### src/rtl/ram_bank_pkg.sv
// Shared types and defaults for the ram_bank memory slice.
// Holds the clear-sequencer state encoding and default geometry.
package ram_bank_pkg;

  localparam int WIDTH_DEF = 16;
  localparam int DEPTH_DEF = 8;

  typedef enum logic {
    ST_IDLE  = 1'b0,
    ST_CLEAR = 1'b1
  } state_t;

endpackage

### src/rtl/ram_clear_seq.sv
// Zero-fill sequencer for ram_bank: walks every word once after
// reset or a clear request, owning the array while busy.
module ram_clear_seq
  import ram_bank_pkg::*;
#(
  parameter  int DEPTH = DEPTH_DEF,
  localparam int AW    = $clog2(DEPTH)
) (
  input  logic          clk,
  input  logic          reset,
  input  logic          clear,
  output logic          busy,
  output logic          clr_we,
  output logic [AW-1:0] clr_addr
);

  localparam logic [AW-1:0] LAST = AW'(DEPTH - 1);

  state_t        r_state;
  logic [AW-1:0] r_ptr;

  always_ff @(posedge clk or posedge reset) begin
    if (reset) begin
      r_state <= ST_CLEAR;
      r_ptr   <= '0;
    end else begin
      unique case (r_state)
        ST_CLEAR: begin
          if (r_ptr == LAST) begin
            r_ptr   <= '0;
            r_state <= ST_IDLE;
          end else begin
            r_ptr <= r_ptr + AW'(1);
          end
        end
        ST_IDLE: begin
          if (clear) begin
            r_state <= ST_CLEAR;
            r_ptr   <= '0;
          end
        end
        default: begin
          r_state <= ST_CLEAR;
          r_ptr   <= '0;
        end
      endcase
    end
  end

  assign busy     = (r_state == ST_CLEAR);
  assign clr_we   = busy;
  assign clr_addr = r_ptr;

endmodule

### src/rtl/ram_bank.sv
// WIDTH x DEPTH RAM: sync write, combinational read, hardware clear.
// Define RAM_PARITY_EN to add a per-word even-parity bit and parity_err.
module ram_bank
  import ram_bank_pkg::*;
#(
  parameter  int WIDTH = WIDTH_DEF,
  parameter  int DEPTH = DEPTH_DEF,
  localparam int AW    = $clog2(DEPTH)
) (
  input  logic             clk,
  input  logic             reset,
  input  logic [AW-1:0]    address,
  input  logic [WIDTH-1:0] in,
  input  logic             load,
  input  logic             clear,
  output logic [WIDTH-1:0] out,
  output logic             busy
`ifdef RAM_PARITY_EN
  ,
  output logic             parity_err
`endif
);

  localparam logic [AW:0] DEPTH_W = (AW + 1)'(DEPTH);

  logic [WIDTH-1:0] r_mem [DEPTH];

  logic             w_busy;
  logic             w_clr_we;
  logic [AW-1:0]    w_clr_addr;
  logic             w_in_range;
  logic             w_user_we;
  logic [WIDTH-1:0] w_rd;

  ram_clear_seq #(
    .DEPTH(DEPTH)
  ) u_seq (
    .clk     (clk),
    .reset   (reset),
    .clear   (clear),
    .busy    (w_busy),
    .clr_we  (w_clr_we),
    .clr_addr(w_clr_addr)
  );

  assign w_in_range = ({1'b0, address} < DEPTH_W);
  // clear in the same IDLE cycle as load takes priority
  assign w_user_we  = load && !clear && w_in_range;

  always_ff @(posedge clk) begin
    if (w_clr_we) begin
      r_mem[w_clr_addr] <= '0;
    end else if (w_user_we) begin
      r_mem[address] <= in;
    end
  end

  assign w_rd = r_mem[address];
  assign out  = (!w_busy && w_in_range) ? w_rd : '0;
  assign busy = w_busy;

`ifdef RAM_PARITY_EN
  logic r_par [DEPTH];

  always_ff @(posedge clk) begin
    if (w_clr_we) begin
      r_par[w_clr_addr] <= 1'b0;
    end else if (w_user_we) begin
      r_par[address] <= ^in;
    end
  end

  assign parity_err = !w_busy && w_in_range &&
                      ((^w_rd) != r_par[address]);
`endif

endmodule

### config.mk
export PLATFORM = asap7
export DESIGN_NAME = ram_bank
export DESIGN_NICKNAME = d
export VERILOG_FILES = /design/src/rtl/ram_bank_pkg.sv /design/src/rtl/ram_clear_seq.sv /design/src/rtl/ram_bank.sv
export SDC_FILE = /design/constraint.sdc
export NUM_CORES = 1
export LEC_CHECK = 0
export BUFFER_PORTS_ARGS = -buffer_cell BUFx2_ASAP7_75t_R
export CORE_ASPECT_RATIO = 1.5
export CORE_UTILIZATION = 40
export CORNER = WC
export CTS_CLUSTER_DIAMETER = 5
export DETAILED_ROUTE_END_ITERATION = 6
export PLACE_DENSITY_LB_ADDON = 0.25
export SETUP_SLACK_MARGIN = 15.0
export SLEW_MARGIN = 20
export SYNTH_ARGS = -nofsm -noshare
export SYNTH_HDL_FRONTEND = slang
export SYNTH_SLANG_ARGS = --single-unit
### constraint.sdc
# times in ps, capacitances in fF
create_clock -name clk -period 1210 [get_ports clk]
set_input_delay 242 -clock clk [delete_from_list [all_inputs] [get_ports clk]]
set_output_delay 242 -clock clk [all_outputs]
set_load 0.5 [all_outputs]
==> summary.md, run 1 <==
| Metric | Value |
|---|---|
| Status | finished, final reports clean |
| Synthesized-area fraction occupied by and/or/nand/nor cells | 26.3% |
| Post-CTS setup buffer count | 0 |
| Slew HR | between 20% and 30% |
| FF-to-FF setup slack | just over 600 ps |
| Non-Filler Instances | 919 |
| CP max stage cell | BUFx5 |
| CTS tree | built |
| Slew Limit Fails | 0 |
| Critical path, cell by cell | BUFx5, BUFx16f, BUFx16f, BUFx5, NAND2x1, OA211x2, OR3x1, AND3x1, BUFx2 |
| Final Net Count | between 700 and 800 |
| Data arrival, critical path | between 700 and 800 ps |
| Vias per cell | 7.06 |
| Clock sink count | 132 |
| Critical Path Stages | 9 |
| Drt pass-1 iters | 4 |
| Critical Path Max Stage Delay | 86 ps |
| Synthesized area per cell | 0.127 µm² |
| Total power | 0.578 mW |
| Lkg Pwr | about 1300 nW |
| RSZ-0062 raised after global routing | false |
| Detailed Place HPWL | 1.29 mm |
| Final setup vio count | 0 |
| Die Y | approximately 21 µm |
| Xor/xnor share of the synthesized area | 0.168% |
| Share of layout cells above drive strength 1 | 39.3% |
| Minimum clock period after layout | 959 ps |
| Routed len/inst | 2.18 µm |
| Syn. warnings | 1 |
| FF-to-FF End | r_mem[6][10]$_DFFE_PP_ |
| Worst setup SP type | input port |
| Seq/Total Area, Yosys | 40.8% |
| Post_cts resized | 0 |
| Final hold viol count | 0 |
| CP Capture Point | out[6] |
| Die footprint | between 300 and 400 µm² |
| Setup TNS | 0 ps |
| DR vias | around 6500 |
| Tcrit/Tclk final | 79.3% |
| IO buf count | 39 |
| Routed wire length | 2.00 mm |
| Synth-to-Final Area Change | 10.8% |
| Crit path max-delay family | buffers and inverters |
| Fin util | about 45% |
| Initial core utilization | approximately 40% |
| R2R cell count | 6 |
| Setup CP Type | input port to primary output |
| Core ar. | 233 µm² |
| Seq cells post-synth | 132 |
| Post-Place Cells | 879 |
| Post-CTS Hold Buffers | 0 |
| Post-Synthesis Cells | between 700 and 800 |
| H-Tree Depth | 4 |
| # rows | 69 |
| Compound-Gate Fraction of Synth Area | 23.7% |
| CTS Buf Count | 17 |
| Peak supply drop | 1440 µV |
| Mapped Area | approximately 95 µm² |
| Adder-cell share of the synthesized area | 0% |
| Root Driver | BUFx4 |
| Async set-or-reset flop fraction in the synthesized netlist | ~3.0% |
| First-pass GRT wire length | 3.14 mm |
| CTS clk-pin slew, worst paths | 24 ps |
| Largest family of logic cells by synthesized area | simple AND/OR/NAND/NOR gates |
| Hold WS | ~100 ps |
| Skew-Pair Late Insertion Delay | 123 ps |
| Max_cap viols | 0 |
| Clock buffer depth | 2 |
| Antenna-violating nets left | 0 |
| Largest net degree at the start of global routing | 82 |
| Diodes inserted | 0 |
| Crit end category | primary output |
| P per Cell Area | 5480 nW/µm² |
| Vias in the first global route | ~6000 |
| IO Count | 40 |
| Fillers | 1158 |
| Fin Clk Skew | 7.77 ps |
| Critical path fanouts, max | 51 |
| Die extent in x | 14.6 µm |
| Most used DFF post-synth | DFFHQNx1 |
| Fmax | around 1000 MHz |
| Tightest Hold Check Type | flop to flop |
| DR DRC count | 0 |
| Worst r2r src | u_seq.busy$_DFF_PP1_ |
| Critical path launch point | address[0] |
| Total track usage | under 10% |
| Worst path required time | just under 1000 ps |
| Gpl congestion | approximately 0.53 |
| Buf/Inv on CP | 5 |
| Grt ovf | 0 |
| Slew @ Worst Pin | approximately 250 ps |
| Post-synth cell types | 34 |
| First DRT Iteration DRCs | between 100 and 150 |
state kept, by name, summed over array words and instances, names as in the netlist:
name,count
r_mem,128
u_seq.busy,1
u_seq.clr_addr,3
where the power goes:
part	internal, mW	switching, mW	leakage [nW]	total (mW)
combinational	0.124	0.103	758	0.228
sequential	0.193	0.0318	382	0.225
clock	0.0802	0.0448	132	0.125
total	0.397	0.179	1270	0.578
per-layer routing:
metal  global-route usage (%)  wire length [µm]  up-vias
M2                       17.3               774     3660
M3                       18.0              1080      247
M4                       1.97               120       32
M7                          0                 0        -
M5                       1.82                31        0
M6                          0                 0        0
M1                          -                 -     2548
tightest hold or removal path, delay by kind of cell (launching register included):
kind / cells / cell delay, ps
AOI/OAI and AO/OA: 1 / 24
DFF: 1 / 79
and+or+nand+nor: 1 / 16
cell usage after synthesis, types with 2 or more instances:
library cell / n / area [µm²]
NAND2x2: 2 / 0.292
BUFx4f: 3 / 0.350
OR2x2: 2 / 0.175
OR4x1: 2 / 0.204
OAI21x1: 2 / 0.233
BUFx3: 13 / 1.14
OR3x1: 49 / 4.29
BUFx6f: 11 / 1.60
INVx1: 69 / 3.02
OA211x2: 64 / 7.46
AO21x2: 41 / 4.18
AO32x1: 4 / 0.467
AO31x2: 2 / 0.467
INVx2: 3 / 0.175
NOR2x1: 33 / 2.89
NAND2x1: 132 / 11.5
DFFASRHQNx1: 4 / 1.52
OA21x2: 80 / 8.16
BUFx2: 30 / 2.19
AND3x1: 34 / 2.97
AO22x2: 2 / 0.292
AO21x1: 11 / 0.962
AND2x2: 20 / 1.75
OR5x1: 2 / 0.233
DFFHQNx1: 128 / 37.3
logic make-up after synthesis:
logic type | Yosys count
compound gates | 208
buf+inv | 130
simple gates | 280
xor+xnor | 1
flops | 132
other cells | 1
final cells by class:
cell class,instances,area [µm²],share of cell area [%]
multi-input combinational,489,47.8,45.3
sequential,132,38.8,36.8
clock buffer,23,5.53,5.24
timing repair buffer,51,5.02,4.75
tap,138,4.02,3.81
inverter,73,3.27,3.10
clock inverter,9,0.860,0.815
tie,4,0.175,0.166
worst min-delay path by stage:
stage	startpoint	end	slack (ps)	cells after the start
2_1_floorplan	r_mem[4][0]$_DFFE_PP_	r_mem[4][0]$_DFFE_PP_	95	2
3_3_place_gp	r_mem[4][2]$_DFFE_PP_	r_mem[4][2]$_DFFE_PP_	97	2
3_5_place_dp	r_mem[4][2]$_DFFE_PP_	r_mem[4][2]$_DFFE_PP_	97	2
4_1_cts	r_mem[0][0]$_DFFE_PP_	r_mem[0][0]$_DFFE_PP_	98	2
5_1_grt	r_mem[0][12]$_DFFE_PP_	r_mem[0][12]$_DFFE_PP_	101	2
6_report	r_mem[0][0]$_DFFE_PP_	r_mem[0][0]$_DFFE_PP_	98	2
layout by cell type (no fill, tap or decap), types with 2 or more instances in the layout:
| cell type | n |
|---|---|
| DFFASRHQNx1 | 4 |
| OA21x2 | 80 |
| NAND2x1 | 132 |
| NAND2x2 | 2 |
| INVx2 | 3 |
| INVx5 | 4 |
| OR3x1 | 49 |
| BUFx24 | 4 |
| AND3x1 | 34 |
| AO31x2 | 2 |
| TIEHIx1 | 4 |
| INVx1 | 69 |
| OAI21x1 | 2 |
| BUFx2 | 40 |
| AO32x1 | 2 |
| BUFx5 | 2 |
| OR2x2 | 2 |
| INVx6 | 2 |
| AO22x2 | 2 |
| OA211x2 | 64 |
| BUFx16f | 2 |
| OR4x1 | 2 |
| AO21x1 | 11 |
| DFFHQNx1 | 128 |
| AND2x2 | 20 |
| OR5x1 | 2 |
| BUFx6f | 2 |
| BUFx10 | 21 |
| AO21x2 | 41 |
| INVx3 | 4 |
| NOR2x1 | 33 |
| AO32x2 | 2 |
per-stage QoR:
stage	cell area (µm²)	setup slack, ps
floorplan	95.3	483
global placement	97.4	266
detailed placement	97.4	261
CTS	104	261
global route	106	236
finish	106	251
(Power assumes the default switching activity.)
==> run 2: changes to the inputs <==
- ABC_AREA: default -> 1
- clock period: 1210 -> 882 ps (I/O delays scaled with it)
==> run 2 against run 1 <==
Compared with the run above:
- final cell count up 27%
- first-iteration DRC count increased by 26%
- critical path depth is the same
- clock power increased by 46%
- die area grew 30%
- sequential power rose by 14%
- synthesized area is 34% higher
- synthesized cell count rose by 33%
- wire length is 36% higher
- critical endpoint is now out[13]
- largest cell class unchanged
- largest power group unchanged
- highest routed layer unchanged
==> summary.md, run 2 <==
| Metric | Value |
|---|---|
| Area of the multi-input gates | roughly 74 µm² |
| Post-Place Cells | 1132 |
| Commonest non-fill, non-tap cell in the layout | NAND2x1 |
| Fmax | around 1400 MHz |
| Total power | 0.825 mW |
| Buf/Inv on CP | 4 |
| Final setup vio count | 0 |
| Gpl congestion | ~0.55 |
| First DRT Iteration DRCs | 169 |
| Largest cells by area after synthesis | DFFHQNx1 29%, OAI21x1 14%, NAND3x1 13%, NAND2x1 10%, AO21x1 9.0% |
| Drt pass-1 iters | 4 |
| Most frequent cells in the layout | 152 x NAND2x1, 150 x OAI21x1, 135 x INVx1 |
| Total track usage | 8.64% |
| P per Cell Area | ~6000 nW/µm² |
| Post-CTS Hold Buffers | 0 |
| Largest net degree at the start of global routing | 66 |
| Synthesized area per cell | 0.128 µm² |
| Max_cap viols | 0 |
| Slew HR | 22.3% |
| Peak supply drop | 2510 µV |
| Lkg Pwr | ~1400 nW |
| First-pass GRT wire length | approximately 4.2 mm |
| Critical path, cell by cell | BUFx3, INVx3, BUFx6f, AO21x1, AO21x1, NAND2x1, OAI21x1, NOR2x1, BUFx2 |
| CP max stage cell | INVx3 |
| Grt ovf | 0 |
| Post-CTS setup buffer count | 0 |
| Setup TNS | 0 ps |
| Final Net Count | 1018 |
| Synth-to-Final Area Change | 7.01% |
| Vias in the first global route | approximately 7500 |
| CTS Buf Count | 17 |
| Clock buffer depth | 2 |
| H-Tree Depth | 4 |
| Commonest cells in the netlist | 152 x NAND2x1, 150 x OAI21x1, 138 x INVx1 |
| Routed wire length | 2.73 mm |
| Most used DFF post-synth | DFFHQNx1 |
| Slew Limit Fails | 0 |
| Critical path fanouts, max | 41 |
| Mapped Area | ~130 µm² |
| Most common cell in the netlist | NAND2x1 |
| Crit end category | primary output |
| Core ar. | between 300 and 400 µm² |
| Post-synth cell types | 25 |
| Worst setup SP type | input port |
| Non-Filler Instances | 1167 |
| Final setup margin | 187 ps |
| Antenna-violating nets left | 0 |
| Seq cells post-synth | 132 |
| CTS clk-pin slew, worst paths | ~17 ps |
| Fillers | 1576 |
| Syn. warnings | 1 |
| CTS tree | built |
| Share of layout cells above drive strength 1 | 14.8% |
| Worst path most repeated cell | AO21x1 |
| Max reg flops | 128 |
| IO buf count | 39 |
| Reg with most FFs | r_mem |
| # rows | 80 |
| Fin Clk Skew | 9.66 ps |
| Data arrival, critical path | 519 ps |
| Post-Synthesis Cells | 1001 |
| DR vias | 8025 |
| Clock sink count | 132 |
| Initial core utilization | 40.7% |
| Critical Path Max Stage Delay | 73 ps |
| Final hold viol count | 0 |
| Die Y | 23.9 µm |
| DR DRC count | 0 |
| Crit path max-delay family | buffers and inverters |
| Tightest Hold Check Type | input port to async pin |
| Root Driver | BUFx8 |
| Routed len/inst | between 2 and 2.5 µm |
| RSZ-0062 raised after global routing | false |
| Top-area cell type share of the netlist area | between 20 and 30% |
| Async set-or-reset flop fraction in the synthesized netlist | 3.03% |
| Diodes inserted | 0 |
| Detailed Place HPWL | 1.74 mm |
| Seq. cell area | 38.8 µm² |
| Setup CP Type | input port to primary output |
| Synth area leader | DFFHQNx1 |
| Seq/Total Area, Yosys | 30.4% |
| IO Count | 40 |
| Post-Place Worst Slack | approximately 150 ps |
| Post_cts resized | 0 |
| Vias per cell | 6.88 |
| Design area | about 140 µm² |
| Skew-Pair Late Insertion Delay | 113 ps |
| Die extent in x | 16.6 µm |
| Tcrit/Tclk final | 78.8% |
| Minimum clock period after layout | approximately 700 ps |
| Placed inst area | 129 µm² |
| Slew @ Worst Pin | 249 ps |
| Die footprint | 396 µm² |
| Worst path required time | 706 ps |
| Status | finished, final reports clean |
## run 2: worst paths after layout
| kind | start | end | slack (ps) | depth (start not counted) |
|---|---|---|---|---|
| setup / recovery | address[0] | out[13] | 187 | 9 |
| hold / removal | reset | u_seq.clr_addr[2]$_DFFE_PP0P_ | 73 | 2 |
| setup reg to reg | u_seq.busy$_DFF_PP1_ | r_mem[5][7]$_DFFE_PP_ | 203 | 9 |
| hold reg to reg | r_mem[0][9]$_DFFE_PP_ | r_mem[0][9]$_DFFE_PP_ | 93 | 3 |
| max in group asynchronous | reset | u_seq.busy$_DFF_PP1_ | 757 | 2 |
| min in group clk | r_mem[0][9]$_DFFE_PP_ | r_mem[0][9]$_DFFE_PP_ | 93 | 3 |
## run 2: where the power goes
part | total (mW) | switching (mW) | internal, mW
Clock | 0.183 | 0.0618 | 0.121
Combinational | 0.386 | 0.286 | 0.0998
Sequential | 0.256 | 0.0255 | 0.230
Total | 0.825 | 0.373 | 0.451
## run 2: routing by layer
| layer | track usage [%] | wire length (µm) |
|---|---|---|
| M4 | 1.82 | 148 |
| M3 | 18.7 | 1440 |
| M7 | 0 | 0 |
| M5 | 2.24 | 46 |
| M2 | 19.0 | 1100 |
| M6 | 0 | 0 |
## run 2: logic make-up after synthesis
kind of cell | count (synthesis) | share of synthesized area [%]
simple gates | 344 | 34.6
compound gates | 286 | 23.1
buf+inv | 238 | 11.9
flops | 132 | 30.4
other cells | 1 | 0.0342
## run 2: final cells by class
cell class	count	area share [%]
repair buffers	69	4.53
clock buffers	29	4.84
flip-flops and latches	132	28.4
multi-input cells	630	53.9
tie cells	4	0.128
well taps	160	3.41
inverters	141	4.65
clock inverters	2	0.107
## run 2: through the flow
step	hold WS, ps	util [%]
4_1_cts	69.8	43.4
5_1_grt	69.2	43.6
3_3_place_gp	92.5	41.2
6_report	73.3	43.6
3_5_place_dp	93.0	41.2
2_1_floorplan	90.7	-
## run 2: worst register-to-register path, stage by stage (launching register included)
cell         delay, ps
DFFASRHQNx1        145
INVx4               35
NOR2x2              61
NAND2x2             52
NAND2x1             22
AOI21x1             33
BUFx2               80
BUFx5              121
NAND3x1             79
NAND2x1             24
